## src/rtl/multi_pulse_gen.sv

```systemverilog
// multi_pulse_gen: per-channel programmable-edge one-shot with optional retrigger and sticky missed-edge flag.
// Latency: pulse_out rises after the clock edge that samples the trigger edge (two cycles later with SYNC_EN=1).
// Backpressure: none; an edge during a running pulse either restarts it (retrig) or is dropped and sets missed.
//
// Ports:
//   clk, reset        clock (rising edge) and asynchronous active-high reset
//   trigger, enable   per-channel trigger input and channel enable
//   edge_mode         00 rise, 01 fall, 10 both, 11 rise; shared by all channels
//   pulse_len         pulse length in cycles (0 behaves as 1), captured at pulse start
//   retrig            edge during an active pulse reloads the length count
//   clear_missed      synchronous clear of all missed flags (a same-cycle set wins)
//   pulse_out, missed registered per-channel pulse and sticky dropped-edge flag
module multi_pulse_gen #(
    parameter int NUM_CH  = 4,
    parameter int LEN_W   = 8,
    parameter int SYNC_EN = 1
) (
    input  logic              clk,
    input  logic              reset,
    input  logic [NUM_CH-1:0] trigger,
    input  logic [NUM_CH-1:0] enable,
    input  logic [1:0]        edge_mode,
    input  logic [LEN_W-1:0]  pulse_len,
    input  logic              retrig,
    input  logic              clear_missed,
    output logic [NUM_CH-1:0] pulse_out,
    output logic [NUM_CH-1:0] missed
);

    typedef enum logic {
        IDLE   = 1'b0,
        ACTIVE = 1'b1
    } state_t;

    logic [NUM_CH-1:0] trig_s;
    logic [NUM_CH-1:0] trig_prev;
    logic [NUM_CH-1:0] rise;
    logic [NUM_CH-1:0] fall;
    logic [NUM_CH-1:0] edge_det;
    logic [LEN_W-1:0]  len_eff;

    generate
        if (SYNC_EN != 0) begin : g_sync
            logic [NUM_CH-1:0] sync_meta;
            logic [NUM_CH-1:0] sync_out;

            always_ff @(posedge clk or posedge reset) begin
                if (reset) begin
                    sync_meta <= '0;
                    sync_out  <= '0;
                end else begin
                    sync_meta <= trigger;
                    sync_out  <= sync_meta;
                end
            end

            assign trig_s = sync_out;
        end else begin : g_nosync
            assign trig_s = trigger;
        end
    endgenerate

    // prev keeps tracking even while a channel is disabled, so enabling a
    // channel whose trigger is already high does not look like an edge.
    // Resetting it to 0 makes a trigger held high through reset fire once.
    always_ff @(posedge clk or posedge reset) begin
        if (reset) begin
            trig_prev <= '0;
        end else begin
            trig_prev <= trig_s;
        end
    end

    assign rise = trig_s & ~trig_prev;
    assign fall = ~trig_s & trig_prev;

    always_comb begin
        case (edge_mode)
            2'b01:   edge_det = fall;
            2'b10:   edge_det = rise | fall;
            default: edge_det = rise;
        endcase
    end

    assign len_eff = (pulse_len == '0) ? LEN_W'(1) : pulse_len;

    generate
        for (genvar i = 0; i < NUM_CH; i++) begin : g_ch
            state_t           state_q;
            state_t           state_d;
            logic [LEN_W-1:0] cnt_q;
            logic [LEN_W-1:0] cnt_d;
            logic             missed_q;
            logic             missed_d;
            logic             drop;

            always_ff @(posedge clk or posedge reset) begin
                if (reset) begin
                    state_q  <= IDLE;
                    cnt_q    <= '0;
                    missed_q <= 1'b0;
                end else begin
                    state_q  <= state_d;
                    cnt_q    <= cnt_d;
                    missed_q <= missed_d;
                end
            end

            // cnt holds the number of high cycles still owed, counting the
            // current one; the pulse ends on the edge that sees cnt == 1.
            always_comb begin
                state_d  = state_q;
                cnt_d    = cnt_q;
                missed_d = missed_q;
                drop     = 1'b0;

                if (!enable[i]) begin
                    state_d = IDLE;
                    cnt_d   = '0;
                end else begin
                    case (state_q)
                        IDLE: begin
                            if (edge_det[i]) begin
                                state_d = ACTIVE;
                                cnt_d   = len_eff;
                            end
                        end
                        ACTIVE: begin
                            if (edge_det[i] && retrig) begin
                                cnt_d = len_eff;
                            end else begin
                                drop = edge_det[i];
                                if (cnt_q == LEN_W'(1)) begin
                                    state_d = IDLE;
                                    cnt_d   = '0;
                                end else begin
                                    cnt_d = cnt_q - LEN_W'(1);
                                end
                            end
                        end
                        default: begin
                            state_d = IDLE;
                            cnt_d   = '0;
                        end
                    endcase
                end

                if (drop) begin
                    missed_d = 1'b1;
                end else if (clear_missed) begin
                    missed_d = 1'b0;
                end
            end

            assign pulse_out[i] = (state_q == ACTIVE);
            assign missed[i]    = missed_q;
        end
    endgenerate

endmodule

```

## config.mk

```make
export PLATFORM = asap7
export DESIGN_NAME = multi_pulse_gen
export DESIGN_NICKNAME = d
export VERILOG_FILES = /design/src/rtl/multi_pulse_gen.sv
export SDC_FILE = /design/constraint.sdc
export NUM_CORES = 1
export LEC_CHECK = 0
export BUFFER_PORTS_ARGS = -buffer_cell BUFx2_ASAP7_75t_R
export CAP_MARGIN = 20
export CORE_MARGIN = 2
export CORE_UTILIZATION = 62
export CORNER = BC
export CTS_CLUSTER_SIZE = 25
export DETAILED_ROUTE_END_ITERATION = 7
export PLACE_DENSITY_LB_ADDON = 0.12
export SKIP_LAST_GASP = 1
export SLEW_MARGIN = 20
export SYNTH_ARGS = -nofsm -noshare
export SYNTH_HDL_FRONTEND = slang
export SYNTH_SLANG_ARGS = --single-unit
```

## constraint.sdc

```tcl
# times in ps, capacitances in fF
create_clock -name clk -period 340 [get_ports clk]
set_input_delay 51 -clock clk [delete_from_list [all_inputs] [get_ports clk]]
set_output_delay 51 -clock clk [all_outputs]
set_load 10 [all_outputs]
```

==> results of run 1 <==
-- metal layers --
metal	part of all wire, %	up-vias	global-route usage (%)
M4	13	25	1.862
M1	-	1443	-
M2	36	2160	17.86
M7	0	-	0
M5	2.5	0	1.909
M3	49	293	14.39
M6	0	0	0
-- flip-flops by register name, summed over array words and instances, names as in the netlist --
signal / count
g_sync.sync_meta: 4
g_ch.missed_q: 4
g_sync.sync_out: 4
g_ch.cnt_q: 32
g_ch.state_q: 4
trig_prev: 4
-- cell type report --
| class | instances | area (µm²) |
|---|---|---|
| sequential | 52 | 19.71 |
| inverter | 60 | 2.668 |
| clock inverter | 2 | 0.1750 |
| timing repair buffer | 32 | 2.347 |
| tap | 66 | 1.925 |
| multi-input combinational | 237 | 26.62 |
| tie | 52 | 2.274 |
| clock buffer | 6 | 0.5395 |
| fill | 445 | 24.09 |
-- stage by stage --
step	setup slack [ps]	hold slack, ps	area [µm²]	util (%)	instances
floorplan	149.6	30.83	53.44	-	429
global placement	112.5	31.37	55.40	68.95	497
detailed placement	108.1	31.79	55.40	68.95	497
CTS	82.05	2.301	56.12	69.84	505
global route	71.07	0.1736	56.26	70.02	507
finish	81.62	2.965	56.26	70.02	507
-- power by group through the flow --
stage	Clock (mW)	Sequential [mW]	Combinational [mW]
2_1_floorplan	0	0.229	0.224
3_3_place_gp	0	0.237	0.238
3_5_place_dp	0	0.237	0.240
4_1_cts	0.116	0.232	0.241
5_1_grt	0.124	0.235	0.252
6_report	0.115	0.233	0.242
-- logic make-up (layout without fill, tap and decap cells) --
kind of cell    count (synthesis)  after routing  synth area share (%)
simple gates                  140            140                 26.65
flops                          52             52                 38.50
xor+xnor                       11             11                 3.445
other cells                     1             52               0.08542
buf+inv                        88            100                 9.425
compound gates                 86             86                 21.90
-- worst register-to-register path, stage by stage, from the launching register on --
cell and delay (ps):
DFFASRHQNx1 81, INVx1 42, OR3x1 51, OA211x2 40, AO221x1 22
-- cells in the final DEF (no fill, tap or decap), types with 2 or more instances in the layout --
cell type,count
AOI21x1,2
DFFASRHQNx1,52
INVx4,2
AND4x1,24
OA21x2,11
OA31x2,5
AO32x1,14
NAND2x1,13
AND3x1,39
NOR2x1,12
OR3x1,11
XNOR2x2,10
NOR3x1,4
OA211x2,13
AND5x1,9
OR4x1,3
OAI21x1,5
AO221x1,23
AO21x1,8
TIEHIx1,52
BUFx2,36
AO211x2,3
NAND3x1,3
OR2x2,4
INVx1,58
AND2x2,13
-- how the worst max path moves through the flow --
stage / end / slack, ps / cells past startpoint
floorplan: g_ch[2].cnt_q[1] / 150 / 6
global placement: g_ch[1].cnt_q[3] / 112 / 4
detailed placement: g_ch[1].cnt_q[3] / 108 / 4
CTS: pulse_out[1] / 82 / 2
global route: pulse_out[1] / 71 / 2
finish: pulse_out[1] / 82 / 2
-- synthesized netlist by cell type (all sizes together) --
cell type,n
OA31,5
AND2,13
AO21,8
NAND2,14
AND5,9
AND3,41
XOR2,1
AO221,23
OR3,12
OAI21,5
XNOR2,10
INV,60
OA21,11
BUF,28
NAND3,3
AOI21,2
OR2,4
OR4,3
AO32,14
AO22,1
OR5,1
AO211,3
NOR3,4
OA211,13
DFFASRHQN,52
AND4,24
OAI22,1
TIEHI,1
NOR2,12
==> impl_metrics.py, run 1 <==
metrics = {
    "timing": {
        "finClkSkew_ps": 5.596,
        "setup_viol": 0,
        "grt_setup_unrepaired": "no",
        "finalCriticalPeriod_ps": 258.4,
        "max_freq_mhz": 3870,
        "tightest_slew_ps": 120.8,
        "drv_slew": 0,
        "tns_ps": 0,
        "hold_viol": 0,
        "max_slew_margin_pct": 62.26,
        "timing.final.crit_share_pct": 75.99,
    },
    "power_and_ir_drop": {
        "switchingPower_mw": 0.2358,
        "p_clk_share_pct": 19.5,
        "leakage_nw": 27.14,
        "total_power_mw": 0.5905,
        "seqPwrFrac_pct": 39.4,
        "p_sw_share_pct": 39.94,
        "combPwrFrac_pct": 41.1,
        "ir_worst_vdd_mv": 2.914,
        "p_int_mw": 0.3546,
        "power_density_nw_per_um2": 10490,
    },
    "cells_and_area": {
        "num_antenna_cells": 0,
        "finalNetCount": 462,
        "layout-drive-gt1-share_pct": 24.04,
        "syn_to_final_growth_pct": 9.880,
    },
    "worst_setup_path": {
        "critPathLaunch": "g_ch[1].state_q",
        "cp_slowest_cell": "DFFASRHQNx1",
        "r2r_slack_ps": 104,
        "worst_r2r_endpoint": "g_ch[1].cnt_q[3]",
        "regToRegStartpoint": "g_ch[1].state_q",
        "crit_chain": "INVx1 > BUFx2",
        "start_kind": "flop",
        "cpLargestDelayFamily": "flip-flops",
        "crit_type": "reg -> out",
        "slowest_delay_ps": 81,
        "end_kind": "output port",
        "worstRegToRegCells": 4,
        "path_max_fanout": 13,
        "cp.arrival_ps": 207,
        "required_ps": 289,
        "path_buf_inv": 2,
    },
    "clock_tree": {
        "path_clk_slew_ps": 34,
        "numCtsBuffers": 5,
        "cts_num_sinks": 52,
        "postCtsSetupBuffers": 0,
        "clock_path_buffers": 2,
        "h-tree-depth": 2,
        "cts_tree": "built",
        "root_buffer": "BUFx2",
        "cts_hold_buf": 0,
        "ctsResizeCount": 0,
        "clock_latency_ps": 45,
    },
    "synthesis": {
        "synth_area_per_cell_um2": 0.1355,
        "postSynthCellCount": 378,
        "synth_area_leaders": "DFFASRHQNx1, AND3x1, AO221x1, INVx1, AND4x1",
        "yosys.area.top_type": "DFFASRHQNx1",
        "ys_ff_latch": 52,
        "synthDistinctLibCells": 37,
        "ys_seq_area_share_pct": 38.50,
        "yosys.area.top_type_share_pct": 38.50,
        "ys.warnings.count": 1,
        "netlist_area_um2": 51.21,
    },
    "min_path": {
        "hold-path-endpoint": "g_sync.sync_meta[3]",
        "hp-start": "trigger[3]",
        "min_delay_path_depth": 1,
        "min_path_type": "in -> reg",
    },
    "die": {
        "die_w_um": 13.09,
        "rows": 33,
        "die_y_um": 13.09,
        "num_io_pins": 30,
        "die_area_um2": 171.3,
        "coreArea_um2": 80.35,
        "start_util_pct": 63.73,
    },
    "drt": {
        "drtPass1Iterations": 4,
        "drt-m2-wl_um": 371,
        "vias": 3921,
        "wire_per_inst_um": 2.049,
        "via_per_inst": 7.734,
        "drt-total-wl_um": 1039,
        "m3_length_um": 504,
        "detail-route-antenna-nets": 0,
        "drt_iter0_markers": 216,
        "drc": 0,
        "wl_m4_um": 136,
    },
    "global_route": {
        "grt_overflow": 0,
        "grt_pass1_vias": 3411,
        "grt_pass1_wl_um": 1658,
        "grt_usage_pct": 7.389,
        "grt_max_degree": 53,
    },
    "place": {
        "place_congestion": 0.5680,
        "dpl.hpwl_um": 753,
        "io_buffers": 29,
    },
    "status": {
        "outcome": "completed",
    },
    "flow_run": {
        "cap_violations": 0,
    },
}
(Power assumes the default switching activity.)
==> run 2: changes to the inputs <==
Settings changed: CORE_UTILIZATION 62 to 61.
Clock period 340 ps to 260 ps, I/O delays scaled along.
==> impl_metrics.py, run 2 (synthesized netlist as in run 1, its figures left out) <==
metrics = {
    "cells_and_area": {
        "final_cell_mix": "INVx1, DFFASRHQNx1, TIEHIx1",
        "final_area_um2": 56.66,
        "layout-drive-gt1-share_pct": 24.89,
        "syn_to_final_growth_pct": 10.65,
        "layout_commonest_cell": "INVx1",
        "regMostFlops": "g_ch.cnt_q",
        "num_antenna_cells": 0,
        "largest_reg_flops": 32,
        "finalNetCount": 467,
        "fillers": 441,
    },
    "timing": {
        "tightest_slew_ps": 117.9,
        "hold_viol": 0,
        "finClkSkew_ps": 5.646,
        "max_slew_margin_pct": 63.16,
        "drv_slew": 0,
        "tns_ps": 0,
        "grt_setup_unrepaired": "no",
        "max_freq_mhz": 4547,
        "setup_viol": 0,
        "finalCriticalPeriod_ps": 219.9,
        "timing.final.crit_share_pct": 84.58,
    },
    "clock_tree": {
        "h-tree-depth": 2,
        "ctsResizeCount": 0,
        "cts_num_sinks": 52,
        "cts_hold_buf": 4,
        "path_clk_slew_ps": 33,
        "clock_path_buffers": 2,
        "root_buffer": "BUFx2",
        "numCtsBuffers": 5,
        "cts_tree": "built",
        "clock_latency_ps": 45,
        "postCtsSetupBuffers": 0,
    },
    "worst_setup_path": {
        "worstRegToRegCells": 5,
        "r2r_slack_ps": 57,
        "cpLargestDelayFamily": "buffers and inverters",
        "end_kind": "output port",
        "cp_slowest_cell": "DFFASRHQNx1",
        "crit_chain": "INVx1 > BUFx2",
        "crit_type": "reg -> out",
        "slowest_delay_ps": 56,
        "path_buf_inv": 2,
        "start_kind": "flop",
        "worst_r2r_endpoint": "g_ch[1].cnt_q[3]",
        "cp.arrival_ps": 181,
        "regToRegStartpoint": "g_sync.sync_out[1]",
        "required_ps": 221,
        "path_max_fanout": 14,
    },
    "die": {
        "num_io_pins": 30,
        "die_w_um": 13.16,
        "start_util_pct": 63.35,
        "coreArea_um2": 80.83,
        "rows": 33,
        "die_area_um2": 173.2,
        "die_y_um": 13.16,
    },
    "power_and_ir_drop": {
        "combPwrFrac_pct": 41.6,
        "ir_worst_vdd_mv": 4.453,
        "power_density_nw_per_um2": 13700,
        "p_sw_share_pct": 39.94,
        "leakage_nw": 27.44,
        "p_int_mw": 0.4661,
        "seqPwrFrac_pct": 38.9,
        "switchingPower_mw": 0.3100,
        "total_power_mw": 0.7762,
        "p_clk_share_pct": 19.4,
    },
    "drt": {
        "drt_iter0_markers": 143,
        "drt-total-wl_um": 1044,
        "drc": 0,
        "detail-route-antenna-nets": 0,
        "via_per_inst": 7.658,
        "drtPass1Iterations": 4,
        "wire_per_inst_um": 2.039,
        "vias": 3921,
    },
    "place": {
        "dpl.hpwl_um": 767.4,
        "placed_area_um2": 55.58,
        "io_buffers": 29,
        "place_congestion": 0.5703,
    },
    "min_path": {
        "min_path_type": "in -> reg",
        "min_delay_path_depth": 2,
        "hold-path-endpoint": "g_sync.sync_meta[3]",
        "hp-start": "trigger[3]",
    },
    "status": {
        "outcome": "completed",
    },
    "global_route": {
        "grt_pass1_vias": 3451,
        "grt_max_degree": 53,
        "grt_pass1_wl_um": 1684,
        "grt_usage_pct": 7.089,
        "grt_overflow": 0,
    },
    "flow_run": {
        "cap_violations": 0,
    },
}
run 2: per-stage QoR:
step           std cells  hold slack (ps)  util (%)  setup WS, ps
2_1_floorplan        429            29.03         -         74.30
3_3_place_gp         499            31.25     68.76         51.99
3_5_place_dp         499            31.62     68.76         47.44
4_1_cts              511            2.190     70.00         41.29
5_1_grt              512           0.3115     70.09         33.18
6_report             512            3.860     70.09         40.08
run 2: area by class of cell:
| type | instances | area (µm²) | share of cell area, % |
|---|---|---|---|
| repair buffers | 37 | 2.741 | 4.838 |
| clock buffers | 6 | 0.5395 | 0.9521 |
| clock inverters | 2 | 0.1750 | 0.3088 |
| well taps | 66 | 1.925 | 3.397 |
| flip-flops and latches | 52 | 19.71 | 34.79 |
| tie cells | 52 | 2.274 | 4.014 |
| inverters | 60 | 2.668 | 4.709 |
| multi-input cells | 237 | 26.62 | 46.99 |
run 2: how the worst max path moves through the flow:
stage	from	to	cells past startpoint	slack, ps
after floorplan	g_sync.sync_out[1]	g_ch[1].cnt_q[4]	6	74
after global placement	edge_mode[1]	g_ch[3].cnt_q[1]	6	52
after detailed placement	edge_mode[1]	g_ch[1].cnt_q[3]	6	47
after CTS	g_ch[2].state_q	pulse_out[2]	2	41
after global routing	g_ch[2].state_q	pulse_out[2]	2	33
final	g_ch[2].state_q	pulse_out[2]	2	40
run 2: power by group through the flow:
stage	clock, mW	sequential (mW)	combinational [mW]
floorplan	0	0.299	0.293
global placement	0	0.307	0.316
detailed placement	0	0.308	0.318
CTS	0.152	0.302	0.321
global route	0.161	0.305	0.336
finish	0.151	0.302	0.323
run 2: per-layer routing:
layer  up-vias  track usage (%)  routed length, µm
M1        1453                -                  -
M2        2130            16.44                385
M3         306            14.28                515
M6           0                0                  0
M7           -                0                  0
M5           0            1.658                 25
M4          32            1.979                117
==> run 3: changes to the inputs <==
Settings changed: CORE_UTILIZATION 61 to 55.
Clock period 260 ps to 190 ps, I/O delays scaled along.
==> impl_metrics.py, run 3 (synthesized netlist as in run 1, its figures left out) <==
metrics = {
    "drt": {
        "drt_iter0_markers": 111,
        "drt-m2-wl_um": 420,
        "m3_length_um": 556,
        "drt-total-wl_um": 1107,
        "wl_m4_um": 102,
        "wire_per_inst_um": 2.009,
        "via_per_inst": 7.299,
        "detail-route-antenna-nets": 0,
        "drtPass1Iterations": 3,
        "vias": 4022,
        "drc": 0,
    },
    "min_path": {
        "min_path_type": "in -> reg",
    },
    "timing": {
        "finClkSkew_ps": 4.482,
        "grt_setup_unrepaired": "yes",
        "drv_slew": 0,
        "finalCriticalPeriod_ps": 187.4,
        "hold_viol": 0,
        "max_slew_margin_pct": 61.24,
        "timing.final.crit_share_pct": 98.61,
        "tightest_slew_ps": 124.0,
        "setup_viol": 0,
        "max_freq_mhz": 5337,
    },
    "flow_run": {
        "cap_violations": 0,
    },
    "cells_and_area": {
        "layout-drive-gt1-share_pct": 30.98,
        "finalNetCount": 502,
        "regMostFlops": "g_ch.cnt_q",
        "largest_reg_flops": 32,
        "syn_to_final_growth_pct": 17.06,
        "num_antenna_cells": 0,
        "layout_commonest_cell": "INVx1",
        "final_area_um2": 59.94,
        "final_cell_mix": "INVx1, DFFASRHQNx1, TIEHIx1",
    },
    "place": {
        "dpl.hpwl_um": 834.1,
        "io_buffers": 29,
        "placed_area_um2": 58.47,
        "place_congestion": 0.5568,
    },
    "worst_setup_path": {
        "cp_slowest_cell": "DFFASRHQNx1",
        "required_ps": 232,
        "crit_chain": "INVx3 > OA211x2 > BUFx3 > OR3x2 > OA211x2 > OR3x1",
        "crit_top_cell": "OA211x2",
        "start_kind": "flop",
        "cp.arrival_ps": 230,
        "slowest_delay_ps": 53,
        "cpLargestDelayFamily": "compound AO/OA/AOI/OAI gates",
        "end_kind": "flop",
        "path_buf_inv": 2,
        "crit_type": "reg -> reg",
        "path_max_fanout": 8,
    },
    "die": {
        "coreArea_um2": 90.32,
        "start_util_pct": 56.69,
        "rows": 35,
        "num_io_pins": 30,
        "die_area_um2": 186.3,
        "die_y_um": 13.65,
        "die_w_um": 13.65,
    },
    "power_and_ir_drop": {
        "ir_worst_vdd_mv": 4.944,
        "power_density_nw_per_um2": 18350,
        "leakage_nw": 30.68,
        "total_power_mw": 1.100,
    },
    "global_route": {
        "grt_pass1_vias": 3613,
        "grt_max_degree": 53,
        "grt_pass1_wl_um": 1780,
        "grt_usage_pct": 7.283,
        "grt_overflow": 0,
    },
    "clock_tree": {
        "clock_path_buffers": 2,
        "path_clk_slew_ps": 36,
        "numCtsBuffers": 5,
        "cts_tree": "built",
        "cts_num_sinks": 52,
        "h-tree-depth": 2,
        "clock_latency_ps": 44,
        "root_buffer": "BUFx2",
    },
    "status": {
        "outcome": "completed",
    },
}
run 3: cell types whose count changed in the layout (fill, tap and decap cells not counted), sizes merged:
cell	previous run	this run
BUF	43	79
INV	62	61
run 3: worst paths after layout:
check | start | to | slack, ps | cells past startpoint
max | g_sync.sync_out[3] | g_ch[3].cnt_q[2] | 3 | 6
min | pulse_len[4] | g_ch[0].cnt_q[4] | 3 | 2
max reg2reg | g_sync.sync_out[3] | g_ch[3].cnt_q[2] | 3 | 6
min reg2reg | g_sync.sync_meta[2] | g_sync.sync_out[2] | 32 | 1
max in group asynchronous | reset | g_sync.sync_out[1] | 143 | 3
min in group asynchronous | reset | g_ch[0].missed_q | 9 | 3
run 3: what timing repair did:
action                                  in CTS  in global routing
gates cloned                                 0                  0
resized for setup                            1                  3
pin swaps                                    0                  1
endpoints found under the setup margin       2                 12
hold buffers                                 8                  0
hold endpoints to repair                     4                  0
setup buffers                                1                  0
run 3: per-stage QoR:
stage	hold slack [ps]	instances	TNS, ps	util (%)	worst slack, ps
detailed placement	29.66	534	-21.03	64.73	-4.612
floorplan	18.53	429	0	-	4.302
CTS	2.902	551	-2.052	66.26	-2.052
global route	0.7892	551	-3.688	66.36	-2.968
global placement	29.59	534	-3.440	64.73	-2.453
finish	3.476	551	0	66.36	2.633
run 3: layout make-up:
| cell class | count | area [µm²] |
|---|---|---|
| repair buffers | 72 | 5.832 |
| well taps | 70 | 2.041 |
| flip-flops and latches | 52 | 19.71 |
| clock inverters | 1 | 0.08748 |
| fillers | 537 | 30.38 |
| inverters | 60 | 2.683 |
| tie cells | 52 | 2.274 |
| clock buffers | 7 | 0.6124 |
| multi-input cells | 237 | 26.70 |
run 3: report_power, final:
group	leakage, nW	internal (mW)	total (mW)	switching [mW]
clock network	0.478	0.0702	0.202	0.132
registers	5.69	0.355	0.397	0.0415
logic	24.5	0.247	0.501	0.254
total	30.7	0.672	1.10	0.427
run 3: per-layer routing:
layer,vias to the layer above,global-route usage [%],share of wire (%)
M1,1523,-,-
M2,2224,16.95,38
M3,250,14.99,50
M4,25,1.688,9.2
M5,0,1.619,2.5
M6,0,0,0
M7,-,0,0
